This design was run with modified .lib files in place of the original ASAP7 PDK's. Gate delays, capacitances and power were changed (see the excerpt below), so these are not the results of the original ASAP7. The PDK's .lef, .gds and wire RC files are unchanged.

--- src/rtl/arm_pkg.sv ---
// Shared definitions for the arm mode controller: state encoding, mid-travel default
// and the pose-count width helper.
package arm_pkg;

  typedef enum logic [1:0] {
    ST_IDLE     = 2'd0,
    ST_LIVE     = 2'd1,
    ST_RECORD   = 2'd2,
    ST_PLAYBACK = 2'd3
  } state_e;

  // Counter must hold 0..depth inclusive, hence the extra bit.
  function automatic int cnt_width(input int depth);
    return $clog2(depth) + 1;
  endfunction

  function automatic int mid_travel(input int pos_w);
    return 1 << (pos_w - 1);
  endfunction

endpackage

--- src/rtl/arm_pose_mem.sv ---
// Pose memory: DEPTH x WIDTH register array, one synchronous write port and one
// combinational read port; no reset on contents.
module arm_pose_mem
  import arm_pkg::*;
#(
  parameter int WIDTH = 32,
  parameter int DEPTH = 16,
  parameter int AW    = 4
) (
  input  logic             clk,
  input  logic             wr_en,
  input  logic [AW-1:0]    wr_addr,
  input  logic [WIDTH-1:0] wr_dat,
  input  logic [AW-1:0]    rd_addr,
  output logic [WIDTH-1:0] rd_dat
);

  logic [WIDTH-1:0] mem_q [DEPTH];
  logic [WIDTH-1:0] mem_d [DEPTH];

  always_comb begin
    mem_d = mem_q;
    if (wr_en) mem_d[wr_addr] = wr_dat;
  end

  always_ff @(posedge clk) begin
    mem_q <= mem_d;
  end

  assign rd_dat = mem_q[rd_addr];

endmodule

--- src/rtl/arm_mode_ctrl.sv ---
// Arm mode controller (IDLE/LIVE/RECORD/PLAYBACK) driving servo commands; outputs update
// 1 cycle after a qualifying sample_tick or button. Macro PLAYBACK_LOOP_EN: loop playback.
module arm_mode_ctrl
  import arm_pkg::*;
#(
  parameter int N_JOINTS = 4,
  parameter int POS_W    = 8,
  parameter int DEPTH    = 16,
  parameter int CNT_W    = cnt_width(DEPTH)
) (
  input  logic                      clk,
  input  logic                      rst,
  input  logic                      enable,
  input  logic                      btn_mem,
  input  logic                      btn_rec,
  input  logic                      sample_tick,
  input  logic [N_JOINTS*POS_W-1:0] live_pos,
  output logic [N_JOINTS*POS_W-1:0] cmd_pos,
  output logic                      cmd_valid,
  output logic [1:0]                state,
  output logic [CNT_W-1:0]          mem_count,
  output logic                      err
);

  localparam int AW = $clog2(DEPTH);
  localparam int PW = N_JOINTS * POS_W;
  localparam logic [POS_W-1:0] MID = POS_W'(mid_travel(POS_W));

`ifdef PLAYBACK_LOOP_EN
  localparam bit LOOP_EN = 1'b1;
`else
  localparam bit LOOP_EN = 1'b0;
`endif

  state_e           state_q, state_d;
  logic [PW-1:0]    cmd_pos_q, cmd_pos_d;
  logic             cmd_valid_q, cmd_valid_d;
  logic [CNT_W-1:0] mem_count_q, mem_count_d;
  logic             err_q, err_d;
  logic [AW-1:0]    wr_ptr_q, wr_ptr_d;
  logic [AW-1:0]    rd_ptr_q, rd_ptr_d;

  logic             mem_wr;
  logic [PW-1:0]    rd_dat;
  logic             mem_empty;
  logic             rec_full;
  logic             play_last;

  assign mem_empty = (mem_count_q == '0);
  assign rec_full  = (mem_count_q == CNT_W'(DEPTH - 1));
  assign play_last = ((CNT_W'(rd_ptr_q) + CNT_W'(1)) == mem_count_q);

  arm_pose_mem #(
    .WIDTH (PW),
    .DEPTH (DEPTH),
    .AW    (AW)
  ) u_pose_mem (
    .clk     (clk),
    .wr_en   (mem_wr),
    .wr_addr (wr_ptr_q),
    .wr_dat  (live_pos),
    .rd_addr (rd_ptr_q),
    .rd_dat  (rd_dat)
  );

  always_ff @(posedge clk or negedge rst) begin
    if (!rst) begin
      state_q     <= ST_IDLE;
      cmd_pos_q   <= {N_JOINTS{MID}};
      cmd_valid_q <= 1'b0;
      mem_count_q <= '0;
      err_q       <= 1'b0;
      wr_ptr_q    <= '0;
      rd_ptr_q    <= '0;
    end else begin
      state_q     <= state_d;
      cmd_pos_q   <= cmd_pos_d;
      cmd_valid_q <= cmd_valid_d;
      mem_count_q <= mem_count_d;
      err_q       <= err_d;
      wr_ptr_q    <= wr_ptr_d;
      rd_ptr_q    <= rd_ptr_d;
    end
  end

  always_comb begin
    state_d = state_q;
    if (!enable) begin
      state_d = ST_IDLE;
    end else begin
      case (state_q)
        ST_IDLE: begin
          if (btn_rec)                     state_d = ST_RECORD;
          else if (btn_mem && !mem_empty)  state_d = ST_PLAYBACK;
          else if (!btn_mem)               state_d = ST_LIVE;
        end
        ST_LIVE: begin
          if (btn_rec)                     state_d = ST_RECORD;
          else if (btn_mem && !mem_empty)  state_d = ST_PLAYBACK;
        end
        ST_RECORD: begin
          if (btn_rec || (sample_tick && rec_full)) state_d = ST_LIVE;
        end
        ST_PLAYBACK: begin
          if (btn_mem)                                        state_d = ST_LIVE;
          else if (sample_tick && play_last && !LOOP_EN)      state_d = ST_IDLE;
        end
        default: state_d = ST_IDLE;
      endcase
    end
  end

  // Datapath actions are gated by enable so a disabled arm holds its pose and memory.
  always_comb begin
    cmd_pos_d   = cmd_pos_q;
    cmd_valid_d = 1'b0;
    mem_count_d = mem_count_q;
    err_d       = 1'b0;
    wr_ptr_d    = wr_ptr_q;
    rd_ptr_d    = rd_ptr_q;
    mem_wr      = 1'b0;
    if (enable) begin
      case (state_q)
        ST_IDLE, ST_LIVE: begin
          if (state_q == ST_LIVE && sample_tick) begin
            cmd_pos_d   = live_pos;
            cmd_valid_d = 1'b1;
          end
          if (btn_rec) begin
            wr_ptr_d    = '0;
            mem_count_d = '0;
          end else if (btn_mem) begin
            if (mem_empty) err_d    = 1'b1;
            else           rd_ptr_d = '0;
          end
        end
        ST_RECORD: begin
          if (sample_tick) begin
            mem_wr      = 1'b1;
            cmd_pos_d   = live_pos;
            cmd_valid_d = 1'b1;
            wr_ptr_d    = wr_ptr_q + AW'(1);
            mem_count_d = mem_count_q + CNT_W'(1);
          end
        end
        ST_PLAYBACK: begin
          if (sample_tick) begin
            cmd_pos_d   = rd_dat;
            cmd_valid_d = 1'b1;
            rd_ptr_d    = play_last ? '0 : rd_ptr_q + AW'(1);
          end
        end
        default: ;
      endcase
    end
  end

  always_comb begin
    cmd_pos   = cmd_pos_q;
    cmd_valid = cmd_valid_q;
    state     = state_q;
    mem_count = mem_count_q;
    err       = err_q;
  end

endmodule
--- config.mk ---
export PLATFORM = asap7
export DESIGN_NAME = arm_mode_ctrl
export DESIGN_NICKNAME = d
export VERILOG_FILES = /design/src/rtl/arm_pkg.sv /design/src/rtl/arm_pose_mem.sv /design/src/rtl/arm_mode_ctrl.sv
export SDC_FILE = /design/constraint.sdc
export NUM_CORES = 1
export LEC_CHECK = 0
export ABC_AREA = 1
export BUFFER_PORTS_ARGS = -buffer_cell BUFx2_ASAP7_75t_R
export CAP_MARGIN = 30
export CORE_UTILIZATION = 40
export CORNER = TC
export DETAILED_ROUTE_END_ITERATION = 10
export PLACE_DENSITY = 0.57
export SETUP_SLACK_MARGIN = 40.0
export SKIP_LAST_GASP = 1
export SYNTH_ARGS = -nofsm -noshare
export SYNTH_HDL_FRONTEND = slang
export SYNTH_SLANG_ARGS = --single-unit
export TC_NLDM_LIB_FILES = /design/modified/asap7sc7p5t_AO_RVT_TT_nldm_211120.lib /design/modified/asap7sc7p5t_INVBUF_RVT_TT_nldm_220122.lib /design/modified/asap7sc7p5t_OA_RVT_TT_nldm_211120.lib /design/modified/asap7sc7p5t_SIMPLE_RVT_TT_nldm_211120.lib /design/modified/asap7sc7p5t_SEQ_RVT_TT_nldm_220123.lib
--- constraint.sdc ---
# times in ps, capacitances in fF
create_clock -name clk -period 680 [get_ports clk]
set_input_delay 0 -clock clk [delete_from_list [all_inputs] [get_ports clk]]
set_output_delay 0 -clock clk [all_outputs]
set_load 1 [all_outputs]
--- asap7_excerpts/config.mk ---
# From asap7/config.mk (excerpt)
# A value set with ?= is a default, which the design's own settings replace.
export DONT_USE_CELLS          = *x1p*_ASAP7* *xp*_ASAP7*
export DONT_USE_CELLS          += SDF* ICG*
export MIN_ROUTING_LAYER       ?= M2
export MIN_CLK_ROUTING_LAYER   ?= M4
export MAX_ROUTING_LAYER       ?= M7
--- asap7_excerpts/tech.lef ---
# From asap7/lef/asap7_tech_1x_201209.lef (excerpt)
LAYER M1
  TYPE ROUTING ;
  DIRECTION VERTICAL ;
  PITCH 0.036 ;
  WIDTH 0.018 ;
END M1
LAYER M2
  TYPE ROUTING ;
  DIRECTION HORIZONTAL ;
  WIDTH 0.018 ;
  PITCH 0.045 0.036 ;
END M2
LAYER M3
  TYPE ROUTING ;
  DIRECTION VERTICAL ;
  PITCH 0.036 ;
  WIDTH 0.018 ;
END M3
LAYER M4
  TYPE ROUTING ;
  DIRECTION HORIZONTAL ;
  PITCH 0.048 ;
  WIDTH 0.024 ;
END M4
LAYER M5
  TYPE ROUTING ;
  DIRECTION VERTICAL ;
  PITCH 0.048 ;
  WIDTH 0.024 ;
END M5
LAYER M6
  TYPE ROUTING ;
  DIRECTION HORIZONTAL ;
  PITCH 0.064 ;
  WIDTH 0.032 ;
END M6
LAYER M7
  TYPE ROUTING ;
  DIRECTION VERTICAL ;
  PITCH 0.064 ;
  WIDTH 0.032 ;
  TYPE ROUTING ;
  DIRECTION VERTICAL ;
END M7
# From asap7/lef/asap7sc7p5t_28_R_1x_220121a.lef (excerpt)
SITE asap7sc7p5t
  CLASS CORE ;
  SIZE 0.054 BY 0.270 ;
END asap7sc7p5t
--- asap7_excerpts/setRC.tcl ---
# From asap7/setRC.tcl (excerpt)
# kohm/um and fF/um, for estimates until the routed wires are extracted.
set_layer_rc -layer M2 -resistance 4.62311E-02 -capacitance 1.84542E-01
set_layer_rc -layer M3 -resistance 3.63251E-02 -capacitance 1.53955E-01
set_layer_rc -layer M4 -resistance 2.03083E-02 -capacitance 1.89434E-01
set_layer_rc -layer M5 -resistance 1.93005E-02 -capacitance 1.71593E-01
set_layer_rc -layer M6 -resistance 1.18619E-02 -capacitance 1.76146E-01
set_layer_rc -layer M7 -resistance 1.25311E-02 -capacitance 1.47030E-01
set_wire_rc -signal -resistance 3.23151E-02 -capacitance 1.73323E-01
set_wire_rc -clock -resistance 5.13971E-02 -capacitance 1.44549E-01
--- asap7_excerpts/modified/cells.lib ---
/* modified .lib (not the original values) */
/* Excerpt of the modified library that the flow read. Cells: for some kinds of gate, the type with
   the most instances after synthesis of run 1. Some cells of the worst setup path after synthesis
   of run 1 are included. Delay tables are given for some arcs of that path, cut to the rows and
   columns near its slews and loads. Of an arc's conditions, only those that set its delay on the
   path are kept. Further tables are examples, with their first few index points only. All files
   have the units and conditions of the first. Everything else is left out. */
/* /design/modified/asap7sc7p5t_AO_RVT_TT_nldm_211120.lib (modified) */
library (asap7sc7p5t_AO_RVT_TT_nldm_211120) {
  delay_model : table_lookup;
  capacitive_load_unit (1,ff);
  leakage_power_unit : "1pW";
  time_unit : "1ps";
  voltage_unit : "1V";
  nom_voltage : 0.7;
  lu_table_template (delay_template_7x7_x1) {
    variable_1 : input_net_transition;
    variable_2 : total_output_net_capacitance;
  }
  cell (AO21x1_ASAP7_75t_R) {
    area : 0.08748;
    leakage_power () {
      value : 88.5731;
    }
    pin (Y) {
      direction : output;
      function : "(A1 * A2) + (B)";
      max_capacitance : 46.08;
      timing () {
        related_pin : "A1";
        timing_sense : positive_unate;
        timing_type : combinational;
        cell_rise (delay_template_7x7_x1) {
          index_1 ("5, 10, 20");
          index_2 ("0.72, 1.44, 2.88");
          values ( \
            "19.6893, 23.5539, 30.5761", \
            "20.9976, 24.8603, 31.8761", \
            "23.4008, 27.2676, 34.2976" \
          );
        }
      }
    }
    pin (A1) {
      direction : input;
      capacitance : 0.461501;
    }
    pin (A2) {
      direction : input;
      capacitance : 0.473117;
    }
    pin (B) {
      direction : input;
      capacitance : 0.473712;
    }
  }
}
/* /design/modified/asap7sc7p5t_INVBUF_RVT_TT_nldm_220122.lib (modified) */
library (asap7sc7p5t_INVBUF_RVT_TT_nldm_211120) {
  lu_table_template (delay_template_7x7_x1) {
    variable_1 : input_net_transition;
    variable_2 : total_output_net_capacitance;
  }
  cell (BUFx2_ASAP7_75t_R) {
    area : 0.0729;
    leakage_power () {
      value : 54.5704;
    }
    pin (Y) {
      direction : output;
      function : "A";
      max_capacitance : 92.16;
    }
    pin (A) {
      direction : input;
      capacitance : 0.448794;
    }
  }
  cell (BUFx6f_ASAP7_75t_R) {
    area : 0.1458;
    pin (Y) {
      direction : output;
      function : "A";
      max_capacitance : 184.32;
      timing () {
        related_pin : "A";
        timing_sense : positive_unate;
        timing_type : combinational;
        cell_fall (delay_template_7x7_x1) {
          index_1 ("5, 10, 20, 40");
          index_2 ("5.76, 11.52");
          values ( \
            "24.4408, 29.5165", \
            "26.9139, 31.9999", \
            "31.6965, 36.783", \
            "39.9631, 45.2263" \
          );
        }
      }
    }
    pin (A) {
      direction : input;
      capacitance : 1.01041;
    }
  }
  cell (INVx1_ASAP7_75t_R) {
    area : 0.04374;
    leakage_power () {
      value : 39.9039;
    }
    pin (Y) {
      direction : output;
      function : "!A";
      max_capacitance : 46.08;
    }
    pin (A) {
      direction : input;
      capacitance : 0.60133;
    }
  }
  cell (INVx6_ASAP7_75t_R) {
    area : 0.11664;
    pin (Y) {
      direction : output;
      function : "!A";
      max_capacitance : 368.64;
      timing () {
        related_pin : "A";
        timing_sense : negative_unate;
        timing_type : combinational;
        cell_fall (delay_template_7x7_x1) {
          index_1 ("10, 20, 40");
          index_2 ("5.76, 11.52, 23.04");
          values ( \
            "6.76938, 9.27856, 14.345", \
            "8.80416, 12.0857, 17.2902", \
            "11.6062, 16.0546, 22.6392" \
          );
        }
      }
    }
    pin (A) {
      direction : input;
      capacitance : 3.37797;
    }
  }
}
/* /design/modified/asap7sc7p5t_OA_RVT_TT_nldm_211120.lib (modified) */
library (asap7sc7p5t_OA_RVT_TT_nldm_211120) {
  lu_table_template (delay_template_7x7_x1) {
    variable_1 : input_net_transition;
    variable_2 : total_output_net_capacitance;
  }
  power_lut_template (power_template_7x7_x1) {
    variable_1 : input_transition_time;
    variable_2 : total_output_net_capacitance;
  }
  cell (OAI21x1_ASAP7_75t_R) {
    area : 0.11664;
    leakage_power () {
      value : 121.874;
    }
    pin (Y) {
      direction : output;
      function : "(!A1 * !A2) + (!B)";
      max_capacitance : 46.08;
      timing () {
        related_pin : "B";
        timing_sense : negative_unate;
        timing_type : combinational;
        when : "(!A1 * A2)";
        cell_rise (delay_template_7x7_x1) {
          index_1 ("10, 20, 40");
          index_2 ("0.72, 1.44, 2.88");
          values ( \
            "7.90663, 9.59438, 12.6268", \
            "10.4628, 12.7676, 16.5238", \
            "13.918, 17.2015, 22.3751" \
          );
        }
      }
      internal_power () {
        related_pin : "B";
        when : "(!A1 * A2)";
        rise_power (power_template_7x7_x1) {
          index_1 ("5, 10, 20");
          index_2 ("0.72, 1.44");
          values ( \
            "0.625629, 0.632349", \
            "0.607406, 0.619576", \
            "0.599487, 0.603043" \
          );
        }
      }
    }
    pin (A1) {
      direction : input;
      capacitance : 0.823176;
    }
    pin (A2) {
      direction : input;
      capacitance : 0.704848;
    }
    pin (B) {
      direction : input;
      capacitance : 0.925511;
    }
  }
}
/* /design/modified/asap7sc7p5t_SIMPLE_RVT_TT_nldm_211120.lib (modified) */
library (asap7sc7p5t_SIMPLE_RVT_TT_nldm_211120) {
  lu_table_template (delay_template_7x7_x1) {
    variable_1 : input_net_transition;
    variable_2 : total_output_net_capacitance;
  }
  power_lut_template (power_template_7x7_x1) {
    variable_1 : input_transition_time;
    variable_2 : total_output_net_capacitance;
  }
  cell (AND3x1_ASAP7_75t_R) {
    area : 0.08748;
    leakage_power () {
      value : 79.6004;
    }
    pin (Y) {
      direction : output;
      function : "(A * B * C)";
      max_capacitance : 46.08;
      timing () {
        related_pin : "A";
        timing_sense : positive_unate;
        timing_type : combinational;
        cell_rise (delay_template_7x7_x1) {
          index_1 ("5, 10, 20");
          index_2 ("0.72, 1.44");
          values ( \
            "25.4077, 29.7953", \
            "26.9108, 31.3533", \
            "30.2355, 34.5503" \
          );
        }
      }
    }
    pin (A) {
      direction : input;
      capacitance : 0.619243;
    }
    pin (B) {
      direction : input;
      capacitance : 0.580666;
    }
    pin (C) {
      direction : input;
      capacitance : 0.579904;
    }
  }
  cell (NAND2x1_ASAP7_75t_R) {
    area : 0.08748;
    leakage_power () {
      value : 65.6896;
    }
    pin (Y) {
      direction : output;
      function : "(!A) + (!B)";
      max_capacitance : 46.08;
      timing () {
        related_pin : "B";
        timing_sense : negative_unate;
        timing_type : combinational;
        cell_fall (delay_template_7x7_x1) {
          index_1 ("5, 10, 20");
          index_2 ("0.72, 1.44");
          values ( \
            "5.08739, 6.75462", \
            "6.35211, 8.01411", \
            "7.96832, 10.2249" \
          );
        }
      }
      internal_power () {
        related_pin : "B";
        rise_power (power_template_7x7_x1) {
          index_1 ("5, 10, 20");
          index_2 ("0.72, 1.44");
          values ( \
            "0.33156, 0.34475", \
            "0.318517, 0.32885", \
            "0.305613, 0.313475" \
          );
        }
      }
    }
    pin (A) {
      direction : input;
      capacitance : 1.01989;
    }
    pin (B) {
      direction : input;
      capacitance : 1.02004;
    }
  }
  cell (NOR2x1_ASAP7_75t_R) {
    area : 0.08748;
    leakage_power () {
      value : 40.2108;
    }
    pin (Y) {
      direction : output;
      function : "(!A * !B)";
      max_capacitance : 46.08;
    }
    pin (A) {
      direction : input;
      capacitance : 1.01137;
    }
    pin (B) {
      direction : input;
      capacitance : 1.02735;
    }
  }
  cell (NOR2x2_ASAP7_75t_R) {
    area : 0.1458;
    pin (Y) {
      direction : output;
      function : "(!A * !B)";
      max_capacitance : 92.16;
      timing () {
        related_pin : "B";
        timing_sense : negative_unate;
        timing_type : combinational;
        cell_rise (delay_template_7x7_x1) {
          index_1 ("5, 10, 20");
          index_2 ("5.76, 11.52, 23.04");
          values ( \
            "20.4142, 33.9268, 60.9355", \
            "22.3795, 35.917, 63.0522", \
            "26.1452, 39.7889, 66.7518" \
          );
        }
      }
    }
    pin (A) {
      direction : input;
      capacitance : 1.9501;
    }
    pin (B) {
      direction : input;
      capacitance : 2.07134;
    }
  }
  cell (OR3x1_ASAP7_75t_R) {
    area : 0.08748;
    leakage_power () {
      value : 86.9321;
    }
    pin (Y) {
      direction : output;
      function : "(A) + (B) + (C)";
      max_capacitance : 46.08;
      timing () {
        related_pin : "A";
        timing_sense : positive_unate;
        timing_type : combinational;
        cell_fall (delay_template_7x7_x1) {
          index_1 ("20, 40");
          index_2 ("0.72, 1.44");
          values ( \
            "29.3593, 32.9105", \
            "34.7768, 38.4082" \
          );
        }
      }
    }
    pin (A) {
      direction : input;
      capacitance : 0.502783;
    }
    pin (B) {
      direction : input;
      capacitance : 0.470103;
    }
    pin (C) {
      direction : input;
      capacitance : 0.470346;
    }
  }
  cell (TIEHIx1_ASAP7_75t_R) {
    area : 0.04374;
    leakage_power () {
      value : 0.719003;
    }
    pin (H) {
      direction : output;
      function : "1";
    }
  }
  cell (XOR2x2_ASAP7_75t_R) {
    area : 0.16038;
    leakage_power () {
      value : 98.1109;
    }
    pin (Y) {
      direction : output;
      function : "(A * !B) + (!A * B)";
      max_capacitance : 92.16;
      timing () {
        related_pin : "A";
        timing_sense : positive_unate;
        timing_type : combinational;
        when : "!B";
        cell_rise (delay_template_7x7_x1) {
          index_1 ("5, 10, 20");
          index_2 ("1.44, 2.88, 5.76");
          values ( \
            "17.9179, 20.9567, 26.1647", \
            "18.8562, 21.893, 27.1009", \
            "20.5961, 23.6186, 28.8084" \
          );
        }
      }
    }
    pin (A) {
      direction : input;
      capacitance : 0.635378;
    }
    pin (B) {
      direction : input;
      capacitance : 0.670701;
    }
  }
}
/* /design/modified/asap7sc7p5t_SEQ_RVT_TT_nldm_220123.lib (modified) */
library (asap7sc7p5t_SEQ_RVT_TT_nldm_220123) {
  lu_table_template (delay_template_7x7) {
    variable_1 : input_net_transition;
    variable_2 : total_output_net_capacitance;
  }
  power_lut_template (passive_power_template_7x1) {
    variable_1 : input_transition_time;
  }
  cell (DFFASRHQNx1_ASAP7_75t_R) {
    area : 0.37908;
    pin (QN) {
      direction : output;
      function : "IQN";
      max_capacitance : 46.08;
      timing () {
        related_pin : "CLK";
        timing_sense : non_unate;
        timing_type : rising_edge;
        cell_rise (delay_template_7x7) {
          index_1 ("5, 10");
          index_2 ("0.72, 1.44");
          values ( \
            "37.9516, 41.7897", \
            "39.2279, 43.0647" \
          );
        }
      }
    }
    pin (CLK) {
      direction : input;
      capacitance : 0.430496;
    }
    pin (D) {
      direction : input;
      capacitance : 0.522361;
    }
    pin (RESETN) {
      direction : input;
      capacitance : 0.688005;
    }
    pin (SETN) {
      direction : input;
      capacitance : 1.00389;
    }
    ff (IQN,IQNN) {
      clear : "!SETN";
      clocked_on : "CLK";
      next_state : "!D";
      preset : "!RESETN";
    }
  }
  cell (DFFHQNx1_ASAP7_75t_R) {
    area : 0.2916;
    leakage_power () {
      value : 112.571;
    }
    pin (QN) {
      direction : output;
      function : "IQN";
      max_capacitance : 46.08;
    }
    pin (CLK) {
      direction : input;
      capacitance : 0.441504;
      internal_power () {
        when : "(!D * !QN)";
        fall_power (passive_power_template_7x1) {
          index_1 ("5, 10");
          values ( \
            "0.768942, 0.764343" \
          );
        }
      }
    }
    pin (D) {
      direction : input;
      capacitance : 0.519704;
    }
    ff (IQN,IQNN) {
      clocked_on : "CLK";
      next_state : "!D";
    }
  }
}
# results with the modified .lib
Word level (Yosys, flattened, before mapping)
Index checks and enable logic that the tools add are counted.

storage, ports and cells
  output and inout bits = 41
  ROM bits = 0
  bits in registers = 561
  memories = 0
  logic and storage cells = 108
  input port bits = 38
  bits in latches = 0
  memory bits (writable) = 0

cells by class
  eq/ne operators = 16
  bitwise gates (word level) = 2
  reduce and logical (&&, ||, !) cells = 17
  shift operators = 0
  div/mod/pow operators = 0
  add/subtract/negate cells = 4
  muxes and demuxes = 43
  $lt $le $gt $ge = 3
  multiply operators = 0

operators with widths
  cell                                                             count
  512-bit bitwise mux                                              1
  32-bit two-way mux                                               6
  32-bit binary-select mux with 4-bit select                       1
  32-bit demux with 4-bit select                                   1
  32-bit case mux with 3 select lines                              1
  4-bit two-way mux                                                7
  2-bit two-way mux                                                9
  4-bit case mux with 2 select lines                               2
  2-bit != test, second input constant                             7
  4-bit AND reduction                                              3
  5-bit greater-or-equal comparator, second input constant         2
  1-bit two-way mux                                                10
  5-bit two-way mux                                                2
  4-bit inverter with 5-bit output                                 2
  5-bit case mux with 2 select lines                               1
  4-bit by 1-bit adder with 4-bit output, second input constant    2
  4-bit != test, second input constant                             2
  2-bit case mux with 4 select lines                               1
  6-bit AND reduction                                              1
  4-bit by 1-bit adder with 5-bit output, second input constant    1
  5-bit by 1-bit adder with 5-bit output, second input constant    1
  5-bit by 4-bit == test with 1-bit output, second input constant  1
  5-bit == test                                                    1
  1-bit logical AND                                                5
  other kinds (12)                                                 15

Depth between registers and ports, before layout
Gate-level depths: netlist of run 1.

  depth in word-level cells = 7
  depth in mapped cells = 12
  depth with buffers taken out = 12

By module
From an unflattened synthesis of run 1, not the netlist that was laid out.

unflattened totals
  cell total of the unflattened synthesis = 3813
  area total of the unflattened synthesis = 493.883 µm²

by module, submodules not included
  module         seq. area each (µm²)  cells each  area an instance (µm²)  instances
  arm_pose_mem   149.299               3460        448.145                 1
  arm_mode_ctrl  18.575                353         45.737                  1

Worst setup path after synthesis of run 1
No wires, ideal clock.

  path kind = register to register
  start = register state_q[0] (netlist: state[0])
  end = register u_pose_mem.mem_q[72] (netlist name)
  clock period less this slack = 323.0 ps
  path slack = 357.0 ps
  stages on the path, launching flop included = 11
  required time = 664.5 ps
  library setup time = 15.5 ps
  arrival time = 307.5 ps
  buffers on the path = 4
  cell sequence = DFFASRHQNx1 BUFx6f INVx6 OR3x2 OR3x1 BUFx6f NOR2x2 BUFx12f BUFx12f NAND2x1 OAI21x1

between the ends
  longest elaborated chain between the ends = 3

RTL lines
  item                    line                  source
  start, declared         arm_mode_ctrl.sv:35   state_e state_q, state_d;
  start signal, assigned  arm_mode_ctrl.sv:76   state_q <= state_d;
  2-bit == test           arm_mode_ctrl.sv:123  case (state_q)
  1-bit two-way mux       arm_mode_ctrl.sv:123
  1-bit two-way mux       arm_mode_ctrl.sv:122  if (enable) begin
  end signal, assigned    arm_pose_mem.sv:27    mem_q <= mem_d;
  end, declared           arm_pose_mem.sv:18    logic [WIDTH-1:0] mem_q [DEPTH];

Every way passes these cells.
A chain may end at the register's enable or synchronous reset.

Worst setup path in the final report of run 1
  start = register rd_ptr_q[0]
  end = register state_q[1] (netlist: state[1])

between the ends
  longest elaborated chain between the ends = 5

RTL lines
  item                                    line                  source
  start, declared                         arm_mode_ctrl.sv:41   logic [AW-1:0] rd_ptr_q, rd_ptr_d;
  start signal, assigned                  arm_mode_ctrl.sv:82   rd_ptr_q <= rd_ptr_d;
  4-bit by 1-bit adder with 5-bit output  arm_mode_ctrl.sv:51   assign play_last = ((CNT_W'(rd_ptr_q) + CNT_W'(1)) == mem_count_q);
  5-bit == test                           arm_mode_ctrl.sv:51
  1-bit logical AND                       arm_mode_ctrl.sv:106  else if (sample_tick && play_last && !LOOP_EN) state_d = ST_IDLE;
  4-bit != test (no source line)          -
  4-bit AND reduction (no source line)    -

Every way passes these cells.

Cells and area after synthesis of run 1, for the excerpt's cell types
instances and area
  library cell                   count  area of all instances (µm²)
  NAND2x1                        630    55.112
  DFFHQNx1                       512    149.299
  BUFx2                          417    30.399
  OAI21x1                        373    43.507
  INVx1                          365    15.965
  OR3x1                          239    20.908
  AO21x1                         215    18.808
  BUFx6f                         101    14.726
  DFFASRHQNx1                    49     18.575
  NOR2x1                         23     2.012
  XOR2x2                         9      1.443
  AND3x1                         5      0.437
  NOR2x2                         4      0.583
  INVx6                          1      0.117
  TIEHIx1                        1      0.044
  types not in the excerpt (15)  622    69.838
  all cells                      3566   441.774

Cell delays on the worst setup path before layout of run 1
No wires, ideal clock.

launch
  path kind = register to register
  launch clock arrival = 0.0 ps

arcs
  library cell  pins       edge in and out  input transition (ps)  fanout  load (fF)  cell delay (ps)  output arrival (ps)
  DFFASRHQNx1   CLK -> QN  rise -> rise     0.0                    1       1.01       38.2             38.2
  BUFx6f        A -> Y     rise -> rise     16.3                   7       8.30       30.7             69.0
  INVx6         A -> Y     rise -> fall     22.3                   4       2.95       7.5              76.4
  OR3x2         C -> Y     fall -> fall     7.5                    5       3.08       39.8             116.2
  OR3x1         A -> Y     fall -> fall     20.1                   1       1.01       30.8             147.0
  BUFx6f        A -> Y     fall -> fall     14.1                   4       8.26       31.1             178.1
  NOR2x2        B -> Y     fall -> rise     19.0                   10      13.02      42.9             221.1
  BUFx12f       A -> Y     rise -> rise     73.8                   10      7.62       42.7             263.7
  BUFx12f       A -> Y     rise -> rise     17.6                   10      9.24       28.3             292.0
  NAND2x1       B -> Y     rise -> fall     16.6                   1       0.93       8.0              300.0
  OAI21x1       B -> Y     fall -> rise     10.0                   1       0.52       7.4              307.5

end of the path
  arrival time = 307.5 ps
  required time = 664.5 ps
  path slack = 357.0 ps

# results with the modified .lib
==> key figures, run 1 <==
Synthesis
  – Post-synth ARST share: 0.0873
  – Synth area leader: DFFHQNx1
  – Mapped Area: 442 µm²
  – Synth Instances: 3566
  – #FFs+latches synth: 561
  – Distinct cells, synth: 30
  – Commonest cells in the netlist: NAND2x1 (630), DFFHQNx1 (512), BUFx2 (417)
  – Synth area leaders: DFFHQNx1 (34%), NAND2x1 (12%), OAI21x1 (9.8%)
  – Sequential cell area fraction in the yosys report: 0.380
  – Most common cell in the netlist: NAND2x1
  – Total of warnings raised by yosys: 1
  – Avg Inst Size Synth: 0.124 µm²
  – Top_reg_cell synth: DFFHQNx1
  – Yosys top cell area share: 0.338

Power
  – Final Power: 4210 µW
  – Power per cell area: 9570 nW/µm²
  – VDD IR-drop max: 4.07 mV
  – Leakage: 0.264 µW

STA
  – Worst hold slack: 8.44 ps
  – Final worst clock skew: 11.4 ps
  – Final period utilization: 0.713
  – Fin crit period: 485 ps
  – Setup TNS: 0 ps
  – Final hold viol count: 0
  – Max-slew violation count: 0
  – Endpoints failing setup: 0
  – RSZ-0062 raised after global routing: no
  – Max_slew headroom: 0.225
  – Max Clk Rate: 2060 MHz
  – Worst slew pin tran: 248 ps

Worst setup path
  – CP Data Arrival Time: 597 ps
  – CP delay by family, top: simple AND/OR/NAND/NOR gates
  – CP Launch Type: flip-flop
  – Critical path fanouts, max: 83
  – Critical Path RT: 792 ps
  – Slowest CP cell: NOR2x1
  – Critical path class: reg -> reg
  – Most frequent CP cell: BUFx2
  – Crit path buf inv count: 4
  – CP Capture Type: flip-flop
  – CP cell instances: BUFx6f, NOR2x1, NAND2x1, XOR2x2, NOR2x1, NAND3x1, OAI21x1, BUFx2, NAND3x1, BUFx2, NAND2x1, BUFx2
  – R2R Setup Slk: 195 ps
  – Max stage delay on crit path: 123 ps

Final layout
  – Share of cells above drive strength 1: 0.235
  – Design Area, Final: 440 µm²
  – Syn-to-layout area delta: -0.294%
  – Layout net count: 3448
  – Antenna diodes: 0
  – Fin util: 0.403

Job
  – Max-cap viol count: 0

Routing
  – Vias per inst: 7.53
  – First-pass detailed-route iteration total: 4
  – DR iter-0 viols: 437
  – Routed WL: 10000 µm
  – DR vias: 28200
  – Drt drc: 0
  – Routed Antenna Nets: 0
  – DR WL/cell: 2.68 µm

Min path
  – Hold Crit Class: in -> reg

CTS
  – CTS Sinks: 561
  – CTS root buffer: BUFx8
  – Clock buffer depth: 3
  – Clock-pin slew on the worst setup and hold paths: 22 ps
  – Total CTS buffers: 36
  – Clk Latency, worst-skew pair: 128 ps
  – Post-CTS setup buffers: 0
  – H-tree levels: 2
  – CTS tree: done
  – Hold_buf cts: 221

Die
  – Die Span X: 35.2 µm
  – IO Pins: 79
  – Die H: 35.2 µm
  – Initial Util: 0.404
  – Std cell rows: 122
  – Placeable Area: 1090 µm²
  – Die area: 1240 µm²

GRT
  – Global-route wire length before repair: 14800 µm
  – Vias in the first global route: 24900
  – Grt ovf: 0
  – GRT Util Overall: 0.0964
  – Largest net degree at the start of global routing: 112

Placed design
  – GPL Wtd Cong: 0.542
  – Post-DP Area: 411 µm²
  – HPWL Detailed: 5600 µm
  – Buffers on Ports: 78

Run status
  – Status: complete, no violations
## cells by family (layout without fill, tap and decap cells)
logic type      count (synthesis)  after routing  share of synthesized area
compound gates               1060           1060                      0.255
other cells                     1             49                  0.0000990
flops                         561            561                      0.380
xor+xnor                       10             10                    0.00363
simple gates                  971            971                      0.202
buf+inv                       963            785                      0.159
## state kept, by name, summed over array words and instances (netlist names)
| signal | cells |
|---|---|
| mem_count | 5 |
| wr_ptr_q | 4 |
| u_pose_mem.mem_q | 512 |
| err | 1 |
| state | 2 |
| cmd_pos | 32 |
| rd_ptr_q | 4 |
| cmd_valid | 1 |
## final cells by class
cell class / instances / area, µm²
clock buffer: 48 / 12.2
clock inverter: 16 / 1.08
fill: 5544 / 652
inverter: 366 / 16.2
multi-input combinational: 2041 / 204
sequential: 561 / 168
tap: 306 / 8.92
tie: 49 / 2.14
timing repair buffer: 355 / 28.3
## power by group
group          leakage [µW]  total, µW  switching, µW  internal, µW
combinational         0.197       1470            618           851
clock               0.00833        794            340           454
sequential           0.0593       1950            153          1800
total                 0.264       4210           1110          3100
## per-layer routing
layer  wire length (µm)  global-route usage  up-vias
M1                    -                   -    10800
M2                 4470               0.251    16100
M3                 4770               0.192     1182
M4                  674              0.0140       82
M5                  117              0.0111        0
M6                    0                   0        0
M7                    0                   0        -
## per-stage QoR
stage	worst slack [ps]	instances
6_report	195	3742
5_1_grt	170	3742
4_1_cts	188	3741
3_5_place_dp	197	3456
3_3_place_gp	201	3456
2_1_floorplan	357	3614
## worst paths after layout
path / startpoint / end / depth (start not counted)
min reg2reg: u_pose_mem.mem_q[234] / u_pose_mem.mem_q[234] / 1
min: live_pos[25] / u_pose_mem.mem_q[377] / 5
max reg2reg: rd_ptr_q[0] / state[1] / 12
max in group asynchronous: rst / cmd_pos[31] / 8
max: rd_ptr_q[0] / state[1] / 12
min in group asynchronous: rst / cmd_pos[7] / 7
## worst min-delay path, delay by kind of cell
family | cells | cell delay [ps]
compound gates | 1 | 32
buf+inv | 4 | 115
## placed cells by master (no fill, tap or decap), types with 58 or more instances in the layout
cell / n
NAND2x1: 630
AO21x1: 214
NAND3x1: 58
DFFHQNx1: 512
OAI21x1: 373
INVx1: 361
BUFx2: 303
AOI21x1: 95
OA21x2: 359
OR3x1: 239
No activity file was read; power rests on OpenSTA's default activity.
==> inputs of run 2 (changes only) <==
--- a/config.mk
+++ b/config.mk
@@ -11,7 +11,7 @@
 export CORE_UTILIZATION = 40
 export CORNER = TC
 export DETAILED_ROUTE_END_ITERATION = 10
-export PLACE_DENSITY = 0.57
+export PLACE_DENSITY = 0.59
 export SETUP_SLACK_MARGIN = 40.0
 export SKIP_LAST_GASP = 1
 export SYNTH_ARGS = -nofsm -noshare
==> constraint.sdc (replaced) <==
# times in ps, capacitances in fF
create_clock -name clk -period 429 [get_ports clk]
set_input_delay 0 -clock clk [delete_from_list [all_inputs] [get_ports clk]]
set_output_delay 0 -clock clk [all_outputs]
set_load 1 [all_outputs]
# results with the modified .lib
==> run 2 against run 1 <==
Against the previous run:
- register-to-register slack worse by 150 ps
- via count down 0.28%
- combinational power up 60%
- setup slack worse by 150 ps
- critical path depth down 3
- global-route usage down 0.39 points
==> key figures, run 2 (synthesis results as in run 1) <==
Routing
  – First-pass detailed-route iteration total: 6
  – DR vias: 28100
  – Drt drc: 0
  – Routed WL: 9630 µm
  – Routed Antenna Nets: 0
  – DR iter-0 viols: 420
  – DR WL/cell: 2.56 µm
  – Vias per inst: 7.47

Worst setup path
  – CP cell instances: INVx6, OR3x2, OR3x1, NOR2x2, BUFx8, NAND2x1, BUFx2, OAI21x1, BUFx2
  – Worst r2r src: state[0]
  – Most frequent CP cell: BUFx2
  – Critical Path RT: 536 ps
  – Max stage delay on crit path: 64 ps
  – Slowest CP cell: DFFASRHQNx1
  – Critical path fanouts, max: 40
  – CP Capture Type: flip-flop
  – CP startpoint: state[0]
  – CP Data Arrival Time: 490 ps
  – Critical path class: reg -> reg
  – CP Launch Type: flip-flop

Final layout
  – Antenna diodes: 0
  – Fillers: 5418
  – Syn-to-layout area delta: 0.512%
  – Commonest non-fill, non-tap cells in the layout: NAND2x1 (630), DFFHQNx1 (512), OAI21x1 (373)
  – Commonest non-fill, non-tap cell in the layout: NAND2x1
  – Share of cells above drive strength 1: 0.239
  – Layout net count: 3467
  – Largest Register: u_pose_mem.mem_q
  – Max reg flops: 512
  – Design Area, Final: 444 µm²

STA
  – Max-slew violation count: 0
  – Final hold viol count: 0
  – Worst slew pin tran: 246 ps
  – Endpoints failing setup: 0
  – Max_slew headroom: 0.232
  – Setup TNS: 0 ps
  – Fin crit period: 383 ps
  – Max Clk Rate: 2610 MHz
  – Final worst clock skew: 12.3 ps
  – RSZ-0062 raised after global routing: yes
  – Final period utilization: 0.893

Placed design
  – GPL Wtd Cong: 0.553
  – Buffers on Ports: 78
  – Post-DP Area: 415 µm²
  – HPWL Detailed: 5780 µm

Power
  – Combinational power share: 0.350
  – Leakage: 0.268 µW
  – Switch Pwr: 1730 µW
  – Final Power: 6730 µW
  – Power per cell area: 15200 nW/µm²
  – VDD IR-drop max: 4.02 mV
  – Clock network power share: 0.190
  – Sw Ratio: 0.257
  – Internal cell power: 5000 µW
  – Sequential share of power: 0.460

CTS
  – Clock-pin slew on the worst setup and hold paths: 20 ps
  – CTS Sinks: 561
  – Clock buffer depth: 3
  – Clk Latency, worst-skew pair: 126 ps
  – CTS tree: done
  – H-tree levels: 2
  – Total CTS buffers: 36
  – CTS root buffer: BUFx8

Die
  – Die Span X: 35.2 µm
  – Initial Util: 0.404
  – Die area: 1240 µm²
  – Placeable Area: 1090 µm²
  – Std cell rows: 122
  – IO Pins: 79
  – Die H: 35.2 µm

GRT
  – GRT Util Overall: 0.0925
  – Global-route wire length before repair: 14400 µm
  – M4 Usage GRT: 0.0104
  – Grt ovf: 0
  – Largest net degree at the start of global routing: 90
  – Global-route layer with the greatest usage: M2
  – Vias in the first global route: 24600
  – M2 Use GR: 0.250
  – GR Layer Usage M3: 0.180

Min path
  – Worst hold path startpoint: live_pos[5]
  – Hold Crit Class: in -> reg

Run status
  – Status: complete, no violations

Job
  – Max-cap viol count: 0
==> run 2: cell types whose count changed in the layout (fill, tap and decap cells not counted), sizes merged <==
| cell | previous run | this run |
|---|---|---|
| BUF | 403 | 432 |
| INV | 382 | 372 |
==> run 2: cell type report <==
type                            count  area, µm²  area share
Timing Repair Buffer              374       31.5      0.0709
Inverter                          366       16.2      0.0364
Multi-Input combinational cell   2041        204       0.459
Clock buffer                       58       13.3      0.0299
Tap cell                          306       8.92      0.0201
Clock inverter                      6      0.408    0.000919
Sequential cell                   561        168       0.378
Tie cell                           49       2.14     0.00483
==> run 2: metal layers <==
metal | part of all wire | vias to the layer above | wire length, µm
M6 | 0 | 0 | 0
M1 | - | 10800 | -
M3 | 0.47 | 1207 | 4480
M5 | 0.010 | 0 | 101
M7 | 0 | - | 0
M4 | 0.071 | 84 | 687
M2 | 0.45 | 16000 | 4350
==> run 2: stage by stage <==
step | instances | util | hold slack (ps) | setup slack [ps]
after global placement | 3487 | 0.380 | 37.5 | 77.2
after CTS | 3755 | 0.406 | 0.515 | 43.5
after detailed placement | 3487 | 0.380 | 37.9 | 73.9
after floorplan | 3614 | - | -19.7 | 106
after global routing | 3761 | 0.407 | 1.72 | 36.2
final | 3761 | 0.407 | 6.32 | 45.9
==> run 2: final timing paths <==
kind | endpoint | slack (ps) | depth (start not counted)
max | u_pose_mem.mem_q[115] | 46 | 9
min | u_pose_mem.mem_q[101] | 6 | 6
max reg2reg | u_pose_mem.mem_q[115] | 46 | 9
min reg2reg | u_pose_mem.mem_q[239] | 38 | 1
max in group asynchronous | cmd_pos[7] | 304 | 8
min in group asynchronous | cmd_pos[15] | 19 | 7
==> run 2: what timing repair did <==
| action | in CTS | in global routing |
|---|---|---|
| setup buffers | 0 | 6 |
| endpoints found under the setup margin | 0 | 132 |
| gates resized for setup | 0 | 25 |
| hold endpoints to repair | 588 | 0 |
| hold buffers | 204 | 0 |
==> run 2: critical path, delay by kind of cell (launching register included) <==
kind,cells,cell delay [ps]
AOI/OAI and AO/OA,1,8
buffers and inverters,4,133
DFF,1,64
and+or+nand+nor,4,132
==> run 2: power by group through the flow <==
stage	sequential, µW	combinational (µW)	clock (µW)
floorplan	3140	2340	0
global placement	3180	2300	0
detailed placement	3180	2310	0
CTS	3100	2350	1290
global route	3120	2460	1340
finish	3100	2350	1280
==> inputs of run 3 (changes only) <==
--- a/config.mk
+++ b/config.mk
@@ -11,7 +11,7 @@
 export CORE_UTILIZATION = 40
 export CORNER = TC
 export DETAILED_ROUTE_END_ITERATION = 10
-export PLACE_DENSITY = 0.59
+export PLACE_DENSITY = 0.57
 export SETUP_SLACK_MARGIN = 40.0
 export SKIP_LAST_GASP = 1
 export SYNTH_ARGS = -nofsm -noshare
==> constraint.sdc (replaced) <==
# times in ps, capacitances in fF
create_clock -name clk -period 355 [get_ports clk]
set_input_delay 0 -clock clk [delete_from_list [all_inputs] [get_ports clk]]
set_output_delay 0 -clock clk [all_outputs]
set_load 1 [all_outputs]
# results with the modified .lib
==> run 3 against run 2 <==
Against the previous run:
- combinational power grew 22%
- non-clock buffer count decreased by 36
- final cell count shrank 0.85%
- via count decreased by 0.26%
- register-to-register slack got worse by 4 ps
- critical endpoint is now u_pose_mem.mem_q[342]
- highest routed layer unchanged
==> key figures, run 3 (synthesis results as in run 1) <==
Placed design
  – GPL Wtd Cong: 0.549
  – HPWL Detailed: 5900 µm
  – Post-Place Cells: 3495
  – Buffers on Ports: 78

Final layout
  – Largest Register: u_pose_mem.mem_q
  – Layout net count: 3432
  – Share of cells above drive strength 1: 0.239
  – Commonest non-fill, non-tap cells in the layout: NAND2x1 (617), DFFHQNx1 (512), OAI21x1 (373)
  – Max reg flops: 512
  – Antenna diodes: 0
  – Syn-to-layout area delta: 1.37%
  – Commonest non-fill, non-tap cell in the layout: NAND2x1
  – Fin cells: 3729

Worst setup path
  – CP Capture Type: flip-flop
  – CP Launch Type: flip-flop
  – CP Data Arrival Time: 428 ps
  – CP delay by family, top: simple AND/OR/NAND/NOR gates
  – CP cell instances: INVx6, OR3x2, INVx2, NAND2x1, OR3x2, BUFx6f, NAND2x1, OA21x2
  – Critical path fanouts, max: 24
  – R2R Setup Slk: 41 ps
  – Critical path class: reg -> reg
  – Crit path buf inv count: 3
  – Critical Path RT: 470 ps
  – Slowest CP cell: DFFASRHQNx1
  – Max stage delay on crit path: 56 ps

Routing
  – Routed wl M3: 4610 µm
  – Highest Signal Layer: M5
  – M2 WL: 4370 µm
  – DR iter-0 viols: 384
  – WL M4: 740 µm
  – Routed WL: 9870 µm
  – DR WL/cell: 2.65 µm
  – DR vias: 28000
  – Vias per inst: 7.52
  – First-pass detailed-route iteration total: 4
  – Drt drc: 0
  – Routed Antenna Nets: 0

STA
  – Endpoints failing setup: 0
  – Worst slew pin tran: 176 ps
  – Worst hold slack: 11.5 ps
  – Setup TNS: 0 ps
  – Final worst clock skew: 13.0 ps
  – RSZ-0062 raised after global routing: yes
  – Final period utilization: 0.883
  – Fin crit period: 314 ps
  – Final hold viol count: 0
  – Max_slew headroom: 0.451
  – Max Clk Rate: 3190 MHz
  – Max-slew violation count: 0

GRT
  – Grt ovf: 0
  – GRT Util Overall: 0.0933
  – Global-route wire length before repair: 14400 µm
  – Vias in the first global route: 24300
  – Largest net degree at the start of global routing: 81

Die
  – Die H: 35.2 µm
  – Initial Util: 0.404
  – Std cell rows: 122
  – IO Pins: 79
  – Die Span X: 35.2 µm
  – Die area: 1240 µm²
  – Placeable Area: 1090 µm²

Power
  – VDD IR-drop max: 5.80 mV
  – Leakage: 0.274 µW
  – Power per cell area: 18400 nW/µm²

CTS
  – Clk Latency, worst-skew pair: 132 ps
  – CTS tree: done
  – CTS root buffer: BUFx8
  – CTS Sinks: 561
  – Clock buffer depth: 3
  – Total CTS buffers: 37
  – H-tree levels: 2
  – Clock-pin slew on the worst setup and hold paths: 21 ps

Run status
  – Status: complete, no violations

Min path
  – Hold Crit Class: in -> reg

Job
  – Max-cap viol count: 0
run 3: cell types whose count changed in the layout (fill, tap and decap cells not counted), moves of 8 or more:
cell     delta
BUFx12f    +12
BUFx16f     +9
NAND2x2    +13
OR3x2       +8
BUFx2      -48
BUFx6f      -9
OR3x1       -8
NAND2x1    -13
run 3: final cells by class:
| class | instances | area, µm² |
|---|---|---|
| Sequential cell | 561 | 168 |
| Tie cell | 49 | 2.14 |
| Multi-Input combinational cell | 2041 | 205 |
| Fill cell | 5456 | 644 |
| Tap cell | 306 | 8.92 |
| Timing Repair Buffer | 338 | 32.9 |
| Clock buffer | 57 | 13.8 |
| Inverter | 366 | 16.2 |
| Clock inverter | 11 | 1.34 |
run 3: final timing paths:
check	startpoint	endpoint	depth (start not counted)
max	state[0]	u_pose_mem.mem_q[342]	8
min	live_pos[24]	u_pose_mem.mem_q[120]	7
max reg2reg	state[0]	u_pose_mem.mem_q[342]	8
min reg2reg	u_pose_mem.mem_q[238]	u_pose_mem.mem_q[238]	1
max in group asynchronous	rst	cmd_pos[18]	7
min in group asynchronous	rst	cmd_pos[31]	6
run 3: worst min-delay path, cell delays in order:
cell	delay (ps)
BUFx2	18
BUFx2	22
BUFx2	22
BUFx2	23
BUFx2	38
NAND2x1	10
OAI21x1	7
run 3: layer usage:
| metal | vias up | global-route usage |
|---|---|---|
| M1 | 10800 | - |
| M2 | 16000 | 0.243 |
| M3 | 1209 | 0.183 |
| M4 | 116 | 0.0143 |
| M5 | 0 | 0.0142 |
| M6 | 0 | 0 |
| M7 | - | 0 |
run 3: repair_timing:
action | 4_1_cts | 5_1_grt
setup buffers | 0 | 4
hold buffers | 157 | 0
resized for setup | 35 | 65
pin swaps | 0 | 6
setup endpoints to repair | 165 | 317
cloned | 0 | 5
hold endpoints to repair | 610 | 0
run 3: per-stage QoR:
| step | power [µW] | worst slack [ps] | instance area, µm² | utilization |
|---|---|---|---|---|
| 3_5_place_dp | 6620 | 35.1 | 416 | 0.381 |
| 5_1_grt | 8460 | 34.5 | 448 | 0.410 |
| 4_1_cts | 8230 | 32.4 | 444 | 0.406 |
| 3_3_place_gp | 6610 | 36.3 | 416 | 0.381 |
| 2_1_floorplan | 6630 | 34.5 | 444 | - |
| 6_report | 8230 | 41.4 | 448 | 0.410 |
run 3: power by group:
group / total, µW / internal, µW / leakage, µW / switching, µW
combinational: 2860 / 1690 / 0.205 / 1170
sequential: 3740 / 3450 / 0.0593 / 292
clock: 1640 / 975 / 0.00928 / 662
total: 8230 / 6110 / 0.274 / 2120
